$ cat src/rtl/fetch_unit.sv
// Instruction fetch stage: issues consecutive word pairs to a dual-port ROM,
// queues the returned words and hands them to decode one per cycle.
module fetch_unit #(
  parameter logic [31:0] RESET_PC = 32'h0000_0000,
  parameter int unsigned QDEPTH   = 4,
  parameter logic [31:0] NOP      = 32'h0000_0013
) (
  input  logic        clk,
  input  logic        reset,
  output logic [31:0] rom_addr_a,
  output logic [31:0] rom_addr_b,
  input  logic [31:0] rom_data_a,
  input  logic [31:0] rom_data_b,
  input  logic        redirect_valid,
  input  logic [31:0] redirect_pc,
  output logic        inst_valid,
  input  logic        inst_ready,
  output logic [31:0] inst_data,
  output logic [31:0] inst_pc
);

  localparam int unsigned PW = $clog2(QDEPTH);
  localparam int unsigned CW = PW + 1;
  localparam int unsigned AW = CW + 1;

  logic [31:0]   fetch_pc;
  logic [31:0]   req_pc;
  logic          req_pend;
  logic [PW-1:0] rptr;
  logic [PW-1:0] wptr;
  logic [CW-1:0] count;
  logic [31:0]   q_pc   [QDEPTH];
  logic [31:0]   q_word [QDEPTH];

  logic          issue;
  logic          push;
  logic          pop;
  logic [AW-1:0] used;
  logic          unused_bits;

  assign unused_bits = ^redirect_pc[1:0];

  // Credit check counts queued entries plus the pair still in flight; a pop
  // this cycle is deliberately not credited.
  assign used  = AW'(count) + (req_pend ? AW'(2) : AW'(0));
  assign issue = redirect_valid || (used <= AW'(QDEPTH - 2));
  assign push  = req_pend && !redirect_valid;
  assign pop   = inst_valid && inst_ready;

  assign rom_addr_a = redirect_valid ? {redirect_pc[31:2], 2'b00} : fetch_pc;
  assign rom_addr_b = rom_addr_a + 32'd4;

  assign inst_valid = (count != '0);
  assign inst_data  = inst_valid ? q_word[rptr] : NOP;
  assign inst_pc    = inst_valid ? q_pc[rptr]   : 32'd0;

  // Fetch pointer, in-flight tracking and queue bookkeeping; redirect flushes.
  always_ff @(posedge clk or negedge reset) begin
    if (!reset) begin
      fetch_pc <= RESET_PC;
      req_pc   <= RESET_PC;
      req_pend <= 1'b0;
      rptr     <= '0;
      wptr     <= '0;
      count    <= '0;
    end else begin
      req_pend <= issue;
      if (issue) begin
        req_pc   <= rom_addr_a;
        fetch_pc <= rom_addr_a + 32'd8;
      end
      if (redirect_valid) begin
        rptr  <= '0;
        wptr  <= '0;
        count <= '0;
      end else begin
        if (push) wptr <= wptr + PW'(2);
        if (pop)  rptr <= rptr + PW'(1);
        count <= count + (push ? CW'(2) : CW'(0)) - (pop ? CW'(1) : CW'(0));
      end
    end
  end

  // Queue storage needs no reset: entries are only visible while count != 0.
  always_ff @(posedge clk) begin
    if (push) begin
      q_pc[wptr]              <= req_pc;
      q_word[wptr]            <= rom_data_a;
      q_pc[wptr + PW'(1)]     <= req_pc + 32'd4;
      q_word[wptr + PW'(1)]   <= rom_data_b;
    end
  end

  assert property (@(posedge clk) disable iff (!reset) push |-> (count <= CW'(QDEPTH - 2)));

endmodule

$ cat config.mk
export PLATFORM = asap7
export DESIGN_NAME = fetch_unit
export DESIGN_NICKNAME = d
export VERILOG_FILES = /design/src/rtl/fetch_unit.sv
export SDC_FILE = /design/constraint.sdc
export NUM_CORES = 1
export LEC_CHECK = 0
export ABC_AREA = 1
export BUFFER_PORTS_ARGS = -buffer_cell BUFx2_ASAP7_75t_R
export CAP_MARGIN = 0
export CORE_ASPECT_RATIO = 0.75
export CORE_MARGIN = 1.5
export CORE_UTILIZATION = 45
export CORNER = TC
export CTS_CLUSTER_SIZE = 24
export DETAILED_ROUTE_END_ITERATION = 8
export PLACE_DENSITY = 0.78
export SLEW_MARGIN = 40
export SYNTH_ARGS = -nofsm -noshare
export SYNTH_HDL_FRONTEND = slang
export SYNTH_SLANG_ARGS = --single-unit
$ cat constraint.sdc
# times in ps, capacitances in fF
create_clock -name clk -period 880 [get_ports clk]
set_input_delay 0 -clock clk [delete_from_list [all_inputs] [get_ports clk]]
set_output_delay 0 -clock clk [all_outputs]
set_load 5 [all_outputs]
==> results.md, run 1 <==
* Via density: 7.16
* dpl cells: 2256
* unrepaired setup endpoints after global routing: no
* overall track demand over capacity in global routing: 10.7%
* arrival time of the worst setup path: 528 ps
* final wirelength: 6340 um
* width of the chip: 29.9 um
* final non-filler cell area: 311 um^2
* length of routed M3 wiring: 3080 um
* number of buffers added by the clock tree synthesis step: 18
* Final Hold Vio Count: 1
* classification of the worst-slack hold path: input port to flop
* cell count after synthesis: 1884
* area of the placeable core: 536 um^2
* Yosys top cell by area: DFFHQNx1_ASAP7_75t_R
* number of fill cells: 2411
* post-route fraction of the period consumed by the critical path: 60.0%
* mean instance size in the synthesized netlist: 0.129 um^2
* CP startpoint kind: input port
* clock transition at the registers of the reported paths: 22 ps
* remaining max-slew budget at the tightest pin: 44.1%
* final setup fails: 0
* I/O pin total: 229
* number of routed nets with antenna violations: 0
* post-route setup TNS: 0 ps
* Synthesis Warnings: 1
* first-pass iteration count of the detailed router: 4
* highest achievable clock rate: 1890 MHz
* postcts setup bufs: 0
* H-tree depth: 1
* worst-path maximum fanout: 38
* synthesized cell area: 243 um^2
* TritonCTS clock tree: built
* crit path setup slack, layout: 352 ps
* power density over cell area: 8290 nW/um^2
* clock sink count: 320
* Port-buffer cells: 226
* detailed-route wire length per cell: 2.28 um
* DIE HEIGHT: 23.1 um
* Power Total: 2.58 mW
* routed length on M4: 768 um
* routed length on M2: 2200 um
* number of resized instances in the post-cts repair step: 0
* Final Non-Filler Cells: 2783
* most frequent cells in the layout: BUFx2_ASAP7_75t_R, AO21x1_ASAP7_75t_R, NOR2x1_ASAP7_75t_R
* Placement Rows: 74
* Max clock buf depth: 3
* critical path class: input port to output pin
* initial DRC count: 410
* failing checks: negative hold slack
* Layout Skew: 12.1 ps
* total die area: 691 um^2
* clock root buffer: BUFx8_ASAP7_75t_R
* detailed-route via count: 19900
* most common cell after layout, fill and taps aside: BUFx2_ASAP7_75t_R
* Hold Worst Slack: -0.188 ps
* Final Max Tran Viols: 0
* overflow left after global routing: 0
* post-route core utilization: 58.0%
* status: finished, violations left
* count of unique library cells instantiated by Yosys: 32
* via count of the first global-routing pass: 18800
* Place WS: 375 ps
* antenna fix cells: 0
* post-synthesis sequential element count: 320
* post-synthesis sequential area ratio: 40.8%
* layout net count: 2685
* clock insertion delay at the later pin of the skew report: 94 ps
* pin slew with the least headroom to its limit: 179 ps
* global-route wire length before repair: 9710 um
* crit path time final: 528 ps
* gpl congestion: 0.566
* initial cell density of the core: 45.4%
* Detail Placement HPWL: 3830 um
* Crit. End Element: output pin
* proportion of layout cells with a drive suffix above 1: 37.0%
* worst ir drop on vdd: 3.94 mV
* Area growth syn-to-layout: 27.8%
* leakage component of the power: 254 nW
* cell types occupying the most area after synthesis: DFFHQNx1_ASAP7_75t_R, AO21x1_ASAP7_75t_R, NOR2x1_ASAP7_75t_R
* required time of the worst setup path: 880 ps
* largest net degree at the start of global routing: 121
* number of hold buffers added after cts: 459
* drt drc: 0
* portion of synthesized cell area occupied by the leading cell type: 30.2%
* number of maximum-capacitance violations: 0
* post-placement cell area: 262 um^2
[synth_stat cells (all sizes together)]
cell type / instances
AND2: 87
AND3: 26
AND4: 2
AO21: 484
AOI21: 138
AOI22: 1
BUF: 128
DFFASRHQN: 68
DFFHQN: 252
INV: 86
NAND2: 129
NAND3: 3
NOR2: 319
NOR3: 4
OA21: 9
OA211: 4
OAI21: 62
OAI22: 1
OR2: 6
OR3: 9
OR4: 12
TIEHI: 1
XNOR2: 4
XOR2: 49
[power breakdown]
group	internal (mW)	switching [mW]
clock	0.173	0.155
sequential	0.796	0.166
combinational	0.590	0.697
[per-layer routing]
metal	up-vias	global-route usage (%)	part of all wire [%]
M1	7556	-	-
M2	10700	24.2	35
M3	1478	21.9	49
M4	244	3.10	12
M5	2	2.73	4.5
M6	0	0	0
M7	-	0	0
[state kept, by name, summed over array words and instances (netlist names)]
| signal | flops |
|---|---|
| q_word | 128 |
| q_pc | 124 |
| fetch_pc | 32 |
| req_pc | 29 |
| count | 3 |
| rptr | 2 |
| req_pend | 1 |
| wptr | 1 |
[cells by family (layout without fill, tap and decap cells)]
kind of cell	after synthesis	after routing	share of synthesized area, %
AO/OA/AOI/OAI	699	699	27.7
XOR/XNOR	53	53	3.49
buffers and inverters	214	860	5.73
flip-flops	320	320	40.8
other	1	68	0.0180
AND/OR/NAND/NOR	597	597	22.3
[critical path: stages]
cell                 delay [ps]
BUFx2_ASAP7_75t_R            15
BUFx2_ASAP7_75t_R            18
BUFx2_ASAP7_75t_R            19
BUFx3_ASAP7_75t_R            27
BUFx2_ASAP7_75t_R            36
BUFx16f_ASAP7_75t_R          30
BUFx3_ASAP7_75t_R            62
NAND2x1_ASAP7_75t_R          32
BUFx2_ASAP7_75t_R            25
OAI21x1_ASAP7_75t_R          30
NAND2x1_ASAP7_75t_R          31
INVx1_ASAP7_75t_R            19
NAND2x2_ASAP7_75t_R          22
NOR2x1_ASAP7_75t_R           24
NAND2x1_ASAP7_75t_R          26
NOR2x1_ASAP7_75t_R           23
XOR2x2_ASAP7_75t_R           37
BUFx2_ASAP7_75t_R            27
[path summary, 6_finish.rpt]
check,cells past startpoint,slack (ps),endpoint,start
worst max-delay path,18,352,rom_addr_b[29],redirect_valid
worst min-delay path,8,-0.2,fetch_pc[24]$_DFFE_PN0P_,redirect_pc[24]
worst max register to register,9,468,q_word[0][23]$_DFFE_PP_,req_pend$_DFF_PN0_
worst min register to register,1,53,q_pc[2][2]$_DFFE_PP_,q_pc[2][2]$_DFFE_PP_
max in group asynchronous,11,717,req_pc[29]$_DFFE_PN0P_,reset
min in group asynchronous,8,20,fetch_pc[13]$_DFFE_PN0P_,reset
[layout make-up]
class / instances / area [um^2] / area share, %
Multi-Input combinational cell: 1349 / 130 / 41.8
Sequential cell: 320 / 99.3 / 31.9
Timing Repair Buffer: 742 / 61.4 / 19.7
Clock buffer: 29 / 7.22 / 2.32
Tap cell: 186 / 5.42 / 1.74
Inverter: 86 / 3.88 / 1.25
Tie cell: 68 / 2.97 / 0.956
Clock inverter: 3 / 0.802 / 0.258
Note: power is estimated with default switching activity, not from simulation.
==> inputs of run 2 (changes only) <==
- PLACE_DENSITY: 0.78 -> 0.8
- clock period: 880 -> 461 ps (I/O delays scaled with it)
==> run 2 against run 1 <==
  * The flow still finishes with violations (negative hold slack)
  * Die area stayed put
  * Wire length is 1.2% higher
  * Cell area is 1.8% lower
  * Via count is 0.87% lower
  * Hold slack worse by 7.2 ps
  * Setup slack worse by 320 ps
  * First-iteration DRC count is 23% higher
  * Non-clock buffer count is 9 lower
  * Sequential power is 91% higher
  * Utilization is 1.0 points lower
  * Total power is 87% higher
  * Critical path depth is 2 lower
  * Largest cell class unchanged
  * Largest power group unchanged
==> results.md, run 2 (same netlist as run 1, synthesis figures left out) <==
* overflow left after global routing: 0, unchanged
* length of routed M3 wiring: 3130 um, +1.5%
* net switching fraction of the power: 40.4%, +0.91 points
* Final Hold Vio Count: 2, +1
* overall track demand over capacity in global routing: 10.7%, +0.047 points
* highest achievable clock rate: 2310 MHz
* Power Total: 4.82 mW, +87%
* Crit. End Element: output pin
* cell type with the highest occurrence count on the critical path: BUFx2_ASAP7_75t_R
* number of routed nets with antenna violations: 0, unchanged
* Detail Placement HPWL: 3860 um, +0.56%
* Placement Rows: 74, unchanged
* Final Max Tran Viols: 0, unchanged
* max reg flops: 128, unchanged
* pin slew with the least headroom to its limit: 190 ps, +11.4 ps
* routed length on M2: 2230 um, +1.2%
* final wirelength: 6420 um, +1.2%
* total die area: 691 um^2, unchanged
* number of cells traversed by the worst hold path: 6, -2
* crit path time final: 432 ps
* critical path class: input port to output pin
* DIE HEIGHT: 23.1 um, unchanged
* worst ir drop on vdd: 7.63 mV, +94%
* power share of the sequential group: 38.2%, +0.9 points
* Worst setup startpoint: redirect_valid
* power dissipated by switching net loads: 1.95 mW, +91%
* hold wc startpoint: redirect_pc[26]
* largest net degree at the start of global routing: 147, +21%
* H-tree depth: 1, unchanged
* number of cells traversed by the worst register-to-register path: 7, -2
* Reg-to-Reg Start: req_pend$_DFF_PN0_
* initial cell density of the core: 45.4%, unchanged
* Layout Skew: 11.9 ps, -0.199 ps
* longest individual stage delay on the worst path: 40 ps, -22 ps
* gpl congestion: 0.562, -0.74%
* chain of cells forming the critical path: BUFx2, BUFx2, BUFx2, BUFx3, BUFx6f, NAND2x1, BUFx2, OAI21x1, NAND2x1, NOR2x1, INVx1, NOR2x2, NAND2x1, NOR2x1, XOR2x2, BUFx2
* clock insertion delay at the later pin of the skew report: 94 ps, about the same
* most frequent cells in the layout: BUFx2_ASAP7_75t_R, AO21x1_ASAP7_75t_R, NOR2x1_ASAP7_75t_R
* antenna fix cells: 0, unchanged
* remaining max-slew budget at the tightest pin: 40.6%, -3.6 points
* TritonCTS clock tree: built
* CP startpoint kind: input port
* arrival time of the worst setup path: 432 ps, -96 ps
* Critical Path Stages: 16, -2
* via count of the first global-routing pass: 18500, -1.5%
* post-route setup TNS: 0 ps, unchanged
* Hold Worst Slack: -7.39 ps, -7.20 ps
* clock transition at the registers of the reported paths: 25 ps, +3 ps
* number of fill cells: 2376, -1.5%
* internal power consumption: 2.87 mW, +84%
* required time of the worst setup path: 461 ps, -419 ps
* Via density: 7.13, -0.44%
* Top delay family on crit path: buffers and inverters
* worst-path maximum fanout: 39, +2.6%
* initial DRC count: 505, +23%
* detailed-route via count: 19800, -0.87%
* most common cell after layout, fill and taps aside: BUFx2_ASAP7_75t_R
* Max clock buf depth: 3, unchanged
* Area growth syn-to-layout: 25.6%
* unrepaired setup endpoints after global routing: no
* clock root buffer: BUFx8_ASAP7_75t_R
* detailed-route wire length per cell: 2.32 um, +1.7%
* drt drc: 0, unchanged
* Most flops, register: q_word
* failing checks: negative hold slack
* reg-to-reg setup timing slack: 52 ps, -416 ps
* cell with the largest stage delay on the worst path: BUFx6f_ASAP7_75t_R
* share of total power in combinational logic: 49.7%, -0.3 points
* first-pass iteration count of the detailed router: 4, unchanged
* area of the placeable core: 536 um^2, unchanged
* power density over cell area: 15800 nW/um^2, +90%
* Critical path buffers and inverters: 8, -2
* routed length on M4: 787 um, +2.5%
* global-route wire length before repair: 9700 um, -0.11%
* I/O pin total: 229, unchanged
* registers with the highest flip-flop counts: q_word (128), q_pc (124), fetch_pc (32)
* clock sink count: 320, unchanged
* layout net count: 2676, -0.34%
* status: finished, violations left
* number of resized instances in the post-cts repair step: 0, unchanged
* highest metal layer with signal wires: M5
* classification of the worst-slack hold path: input port to flop
* clock power share: 12.1%, -0.6 points
* post-route fraction of the period consumed by the critical path: 93.7%
* width of the chip: 29.9 um, unchanged
* Port-buffer cells: 226, unchanged
* proportion of layout cells with a drive suffix above 1: 36.7%, -0.37 points
* number of maximum-capacitance violations: 0, unchanged
* leakage component of the power: 244 nW, -4.1%
* number of buffers added by the clock tree synthesis step: 18, unchanged
* final setup fails: 0, unchanged
-- run 2: power groups by stage --
stage	sequential (mW)	combinational (mW)	clock, mW
after floorplan	1.81	1.84	0
after global placement	1.85	2.15	0
after detailed placement	1.86	2.18	0
after CTS	1.83	2.34	0.582
after global routing	1.86	2.50	0.604
final	1.84	2.40	0.583
-- run 2: per-stage QoR --
| step | utilization [%] | setup WS [ps] | cells | hold slack [ps] | area [um^2] |
|---|---|---|---|---|---|
| after floorplan | - | 135 | 1951 | -21.2 | 246 |
| after global placement | 48.6 | 98.2 | 2255 | 26.3 | 261 |
| after detailed placement | 48.7 | 96.2 | 2257 | 26.6 | 261 |
| after CTS | 56.3 | 13.0 | 2744 | -33.1 | 302 |
| after global routing | 57.0 | 10.3 | 2771 | 0.154 | 306 |
| final | 57.0 | 28.9 | 2771 | -7.39 | 306 |
-- run 2: final cells by class --
cell class / count / area, um^2 / share of cell area (%)
clock buffer: 22 / 5.99 / 1.96
clock inverter: 7 / 1.14 / 0.372
inverter: 86 / 3.86 / 1.26
multi-input combinational: 1349 / 130 / 42.6
sequential: 320 / 99.3 / 32.5
tap: 186 / 5.42 / 1.77
tie: 68 / 2.97 / 0.973
timing repair buffer: 733 / 56.8 / 18.6
-- run 2: metal layers --
metal,vias to the layer above,global-route usage [%]
M1,7535,-
M2,10600,24.0
M3,1435,22.3
M4,239,3.20
M5,0,2.57
M6,0,0
M7,-,0
-- run 2: path summary, 6_finish.rpt --
check / endpoint
min in group asynchronous: fetch_pc[22]$_DFFE_PN0P_
min: req_pc[26]$_DFFE_PN0P_
max in group asynchronous: fetch_pc[2]$_DFFE_PN0P_
min reg2reg: q_pc[0][2]$_DFFE_PP_
max reg2reg: q_word[2][23]$_DFFE_PP_
max: rom_addr_b[18]
-- run 2: tightest hold or removal path: cells and delay by family --
kind / cells / cell delay [ps]
compound gates: 2 / 34
buf+inv: 2 / 32
simple gates: 2 / 38
-- run 2: repair_timing --
action                     4_1_cts  5_1_grt
setup buffers                    0        2
setup endpoints to repair        0        1
hold endpoints to repair       246       22
hold buffers                   458       20
==> inputs of run 3 (changes only) <==
- ABC_AREA: 1 -> default
==> run 3 against run 2 <==
  * The run now ends clean
  * Critical path depth shrank 9
  * Cell area is 1.8% lower
  * Register-to-register slack improved by 19 ps
  * Clock power shrank 1%
  * Highest routed layer unchanged
==> results.md, run 3 <==
* main combinational cell family by area after synthesis: compound AO/OA/AOI/OAI gates
* count of unique library cells instantiated by Yosys: 37, +16%
* final non-filler cell area: 300 um^2, -1.8%
* post-route fraction of the period consumed by the critical path: 97.5%, +3.8 points
* top cells by count, synth: DFFHQNx1_ASAP7_75t_R, AO21x1_ASAP7_75t_R, NAND2x1_ASAP7_75t_R, AND2x2_ASAP7_75t_R, INVx1_ASAP7_75t_R
* required time of the worst setup path: 461 ps, about the same
* post-route setup TNS: 0 ps, unchanged
* DIE HEIGHT: 23.2 um, about the same
* cell with the largest stage delay on the worst path: DFFASRHQNx1_ASAP7_75t_R
* mean instance size in the synthesized netlist: 0.128 um^2, -0.73%
* Port-buffer cells: 226, unchanged
* worst ir drop on vdd: 6.77 mV, -11%
* clock sink count: 320, unchanged
* number of maximum-capacitance violations: 0, unchanged
* post-placement cell area: 260 um^2, -0.71%
* combined area of the multi-input logic cells: 125 um^2, -4.3%
* status: completed
* initial cell density of the core: 45.4%, +0.049 points
* post-synthesis sequential element count: 320, unchanged
* highest achievable clock rate: 2230 MHz, -3.9%
* Area growth syn-to-layout: 23.2%
* detailed-route wire length per cell: 2.23 um, -3.5%
* leakage component of the power: 248 nW, +1.8%
* TritonCTS clock tree: built
* Via density: 7.20, +1.0%
* total die area: 691 um^2, about the same
* registers with the highest flip-flop counts: q_word (128), q_pc (124), fetch_pc (32)
* classification of the worst-slack hold path: input port to flop
* clock insertion delay at the later pin of the skew report: 90 ps, -4 ps
* Yosys top cell by area: DFFHQNx1_ASAP7_75t_R
* remaining max-slew budget at the tightest pin: 29.0%, -12 points
* H-tree depth: 1, unchanged
* Hold Worst Slack: 4.10 ps, +11.5 ps
* width of the chip: 29.9 um, about the same
* drt drc: 0, unchanged
* crit path time final: 449 ps, +17.3 ps
* clock transition at the registers of the reported paths: 18 ps, -6 ps
* overall track demand over capacity in global routing: 10.2%, -0.54 points
* Max clock buf depth: 3, unchanged
* most common cell after layout, fill and taps aside: BUFx2_ASAP7_75t_R
* Post-synth ARST share: 21.3%, unchanged
* Critical path buffers and inverters: 1, -7
* hold wc startpoint: redirect_pc[7]
* post-synthesis simple-gate area fraction: 23.5%, +1.2 points
* critical path class: flop to output pin
* portion of synthesized cell area occupied by the leading cell type: 30.2%, -0.033 points
* unrepaired setup endpoints after global routing: no
* number of fill cells: 2437, +2.6%
* share of the synthesized netlist area taken by xor and xnor gates: 3.29%, -0.20 points
* overflow left after global routing: 0, unchanged
* synthesized cell area: 244 um^2, +0.11%
* Layout Skew: 9.77 ps, -2.17 ps
* Final Max Tran Viols: 0, unchanged
* postcts setup bufs: 0, unchanged
* final wirelength: 6050 um, -5.8%
* Reg-to-Reg Start: req_pend$_DFF_PN0_
* gpl congestion: 0.585, +4.1%
* Crit. End Element: output pin
* global-route wire length before repair: 9350 um, -3.7%
* adder and majority gate portion of the synthesized area: 0.0539%, +0.054 points
* via count of the first global-routing pass: 18400, -0.42%
* initial DRC count: 348, -31%
* proportion of layout cells with a drive suffix above 1: 49.5%, +13 points
* power density over cell area: 14700 nW/um^2, -6.6%
* leading cell type by number of instances after synthesis: DFFHQNx1_ASAP7_75t_R
* Placement Rows: 74, unchanged
* Synthesis Warnings: 1, unchanged
* Most flops, register: q_word
* layout net count: 2610, -2.5%
* detailed-route via count: 19500, -1.3%
* compound-gate portion of the synthesized area: 24.3%, -3.4 points
* largest net degree at the start of global routing: 108, -27%
* post-synthesis sequential area ratio: 40.7%, -0.044 points
* main flop type after synthesis: DFFHQNx1_ASAP7_75t_R
* cell types occupying the most area after synthesis: DFFHQNx1_ASAP7_75t_R, DFFASRHQNx1_ASAP7_75t_R, AO21x1_ASAP7_75t_R
* arrival time of the worst setup path: 449 ps, +17 ps
* max reg flops: 128, unchanged
* pin slew with the least headroom to its limit: 227 ps, +36.9 ps
* longest individual stage delay on the worst path: 77 ps, +38 ps
* antenna fix cells: 0, unchanged
* cell count after synthesis: 1900, +0.85%
* clock root buffer: BUFx8_ASAP7_75t_R
* area of the placeable core: 536 um^2, unchanged
* I/O pin total: 229, unchanged
* most frequent cells in the layout: BUFx2_ASAP7_75t_R, DFFHQNx1_ASAP7_75t_R, AO21x1_ASAP7_75t_R
* number of buffers added by the clock tree synthesis step: 18, unchanged
* Top delay family on crit path: simple AND/OR/NAND/NOR gates
* worst-path maximum fanout: 8, -79%
* chain of cells forming the critical path: OR3x1, AOI22x1, AND5x1, AND3x2, AND4x1, XNOR2x2, BUFx2
* Final Hold Vio Count: 0, -2
* Detail Placement HPWL: 3660 um, -5.0%
* first-pass iteration count of the detailed router: 4, unchanged
* Worst setup startpoint: fetch_pc[18]$_DFFE_PN0P_
* final setup fails: 0, unchanged
* number of routed nets with antenna violations: 0, unchanged
* Sequential Area: 99.3 um^2, unchanged
* CP startpoint kind: flop
[run 3: what timing repair did]
item / in CTS / in global routing
resized for setup: 1 / 0
hold endpoints to repair: 254 / 1
setup endpoints to repair: 1 / 0
hold buffers: 426 / 1
[run 3: worst register-to-register path: stages, from the launching register on]
cell                     delay, ps
DFFASRHQNx1_ASAP7_75t_R         85
INVx1_ASAP7_75t_R               30
AND3x1_ASAP7_75t_R              36
BUFx10_ASAP7_75t_R              28
BUFx24_ASAP7_75t_R              84
NOR2x1_ASAP7_75t_R              70
AO21x1_ASAP7_75t_R              28
BUFx2_ASAP7_75t_R               20
[run 3: metal layers]
| layer | track usage [%] | wire length, um | up-vias |
|---|---|---|---|
| M2 | 22.7 | 2150 | 10500 |
| M1 | - | - | 7397 |
| M6 | 0 | 0 | 0 |
| M5 | 2.76 | 289 | 0 |
| M3 | 21.8 | 3000 | 1354 |
| M7 | 0 | 0 | - |
| M4 | 2.04 | 600 | 263 |
[run 3: worst paths after layout]
kind	end	slack, ps	cells after the start
setup / recovery	rom_addr_b[31]	12	7
hold / removal	req_pc[7]$_DFFE_PN0P_	4	5
setup reg to reg	q_word[0][5]$_DFFE_PP_	71	7
hold reg to reg	q_pc[1][26]$_DFFE_PP_	52	1
max in group asynchronous	req_pc[21]$_DFFE_PN0P_	375	9
min in group asynchronous	fetch_pc[11]$_DFFE_PN0P_	19	8
[run 3: cell type report]
type / instances / share of cell area [%]
Timing Repair Buffer: 690 / 18.1
Clock buffer: 24 / 2.03
Sequential cell: 320 / 33.1
Clock inverter: 7 / 0.209
Multi-Input combinational cell: 1252 / 41.5
Inverter: 160 / 2.36
Tie cell: 68 / 0.991
Tap cell: 186 / 1.81
[run 3: cells by family (layout without fill, tap and decap cells)]
kind of cell / count (synthesis) / after routing
XOR/XNOR: 50 / 50
buffers and inverters: 327 / 881
AO/OA/AOI/OAI: 570 / 570
flip-flops: 320 / 320
AND/OR/NAND/NOR: 631 / 631
adder cells (fa/ha/maj): 1 / 1
other: 1 / 68
[run 3: report_power, final]
| part | switching, mW | leakage, nW | internal (mW) | total (mW) |
|---|---|---|---|---|
| clock network | 0.294 | 10.1 | 0.283 | 0.577 |
| logic | 1.01 | 169 | 1.05 | 2.07 |
| registers | 0.293 | 69.4 | 1.49 | 1.78 |
| total | 1.60 | 248 | 2.82 | 4.42 |
[run 3: metrics by stage]
stage	utilization (%)	power, mW	worst slack [ps]	cells
6_report	56.0	4.42	11.6	2707
5_1_grt	56.0	4.56	0.369	2707
4_1_cts	55.4	4.37	11.6	2699
3_5_place_dp	48.4	3.67	74.7	2242
3_3_place_gp	48.3	3.64	80.5	2240
2_1_floorplan	-	3.38	116	1967
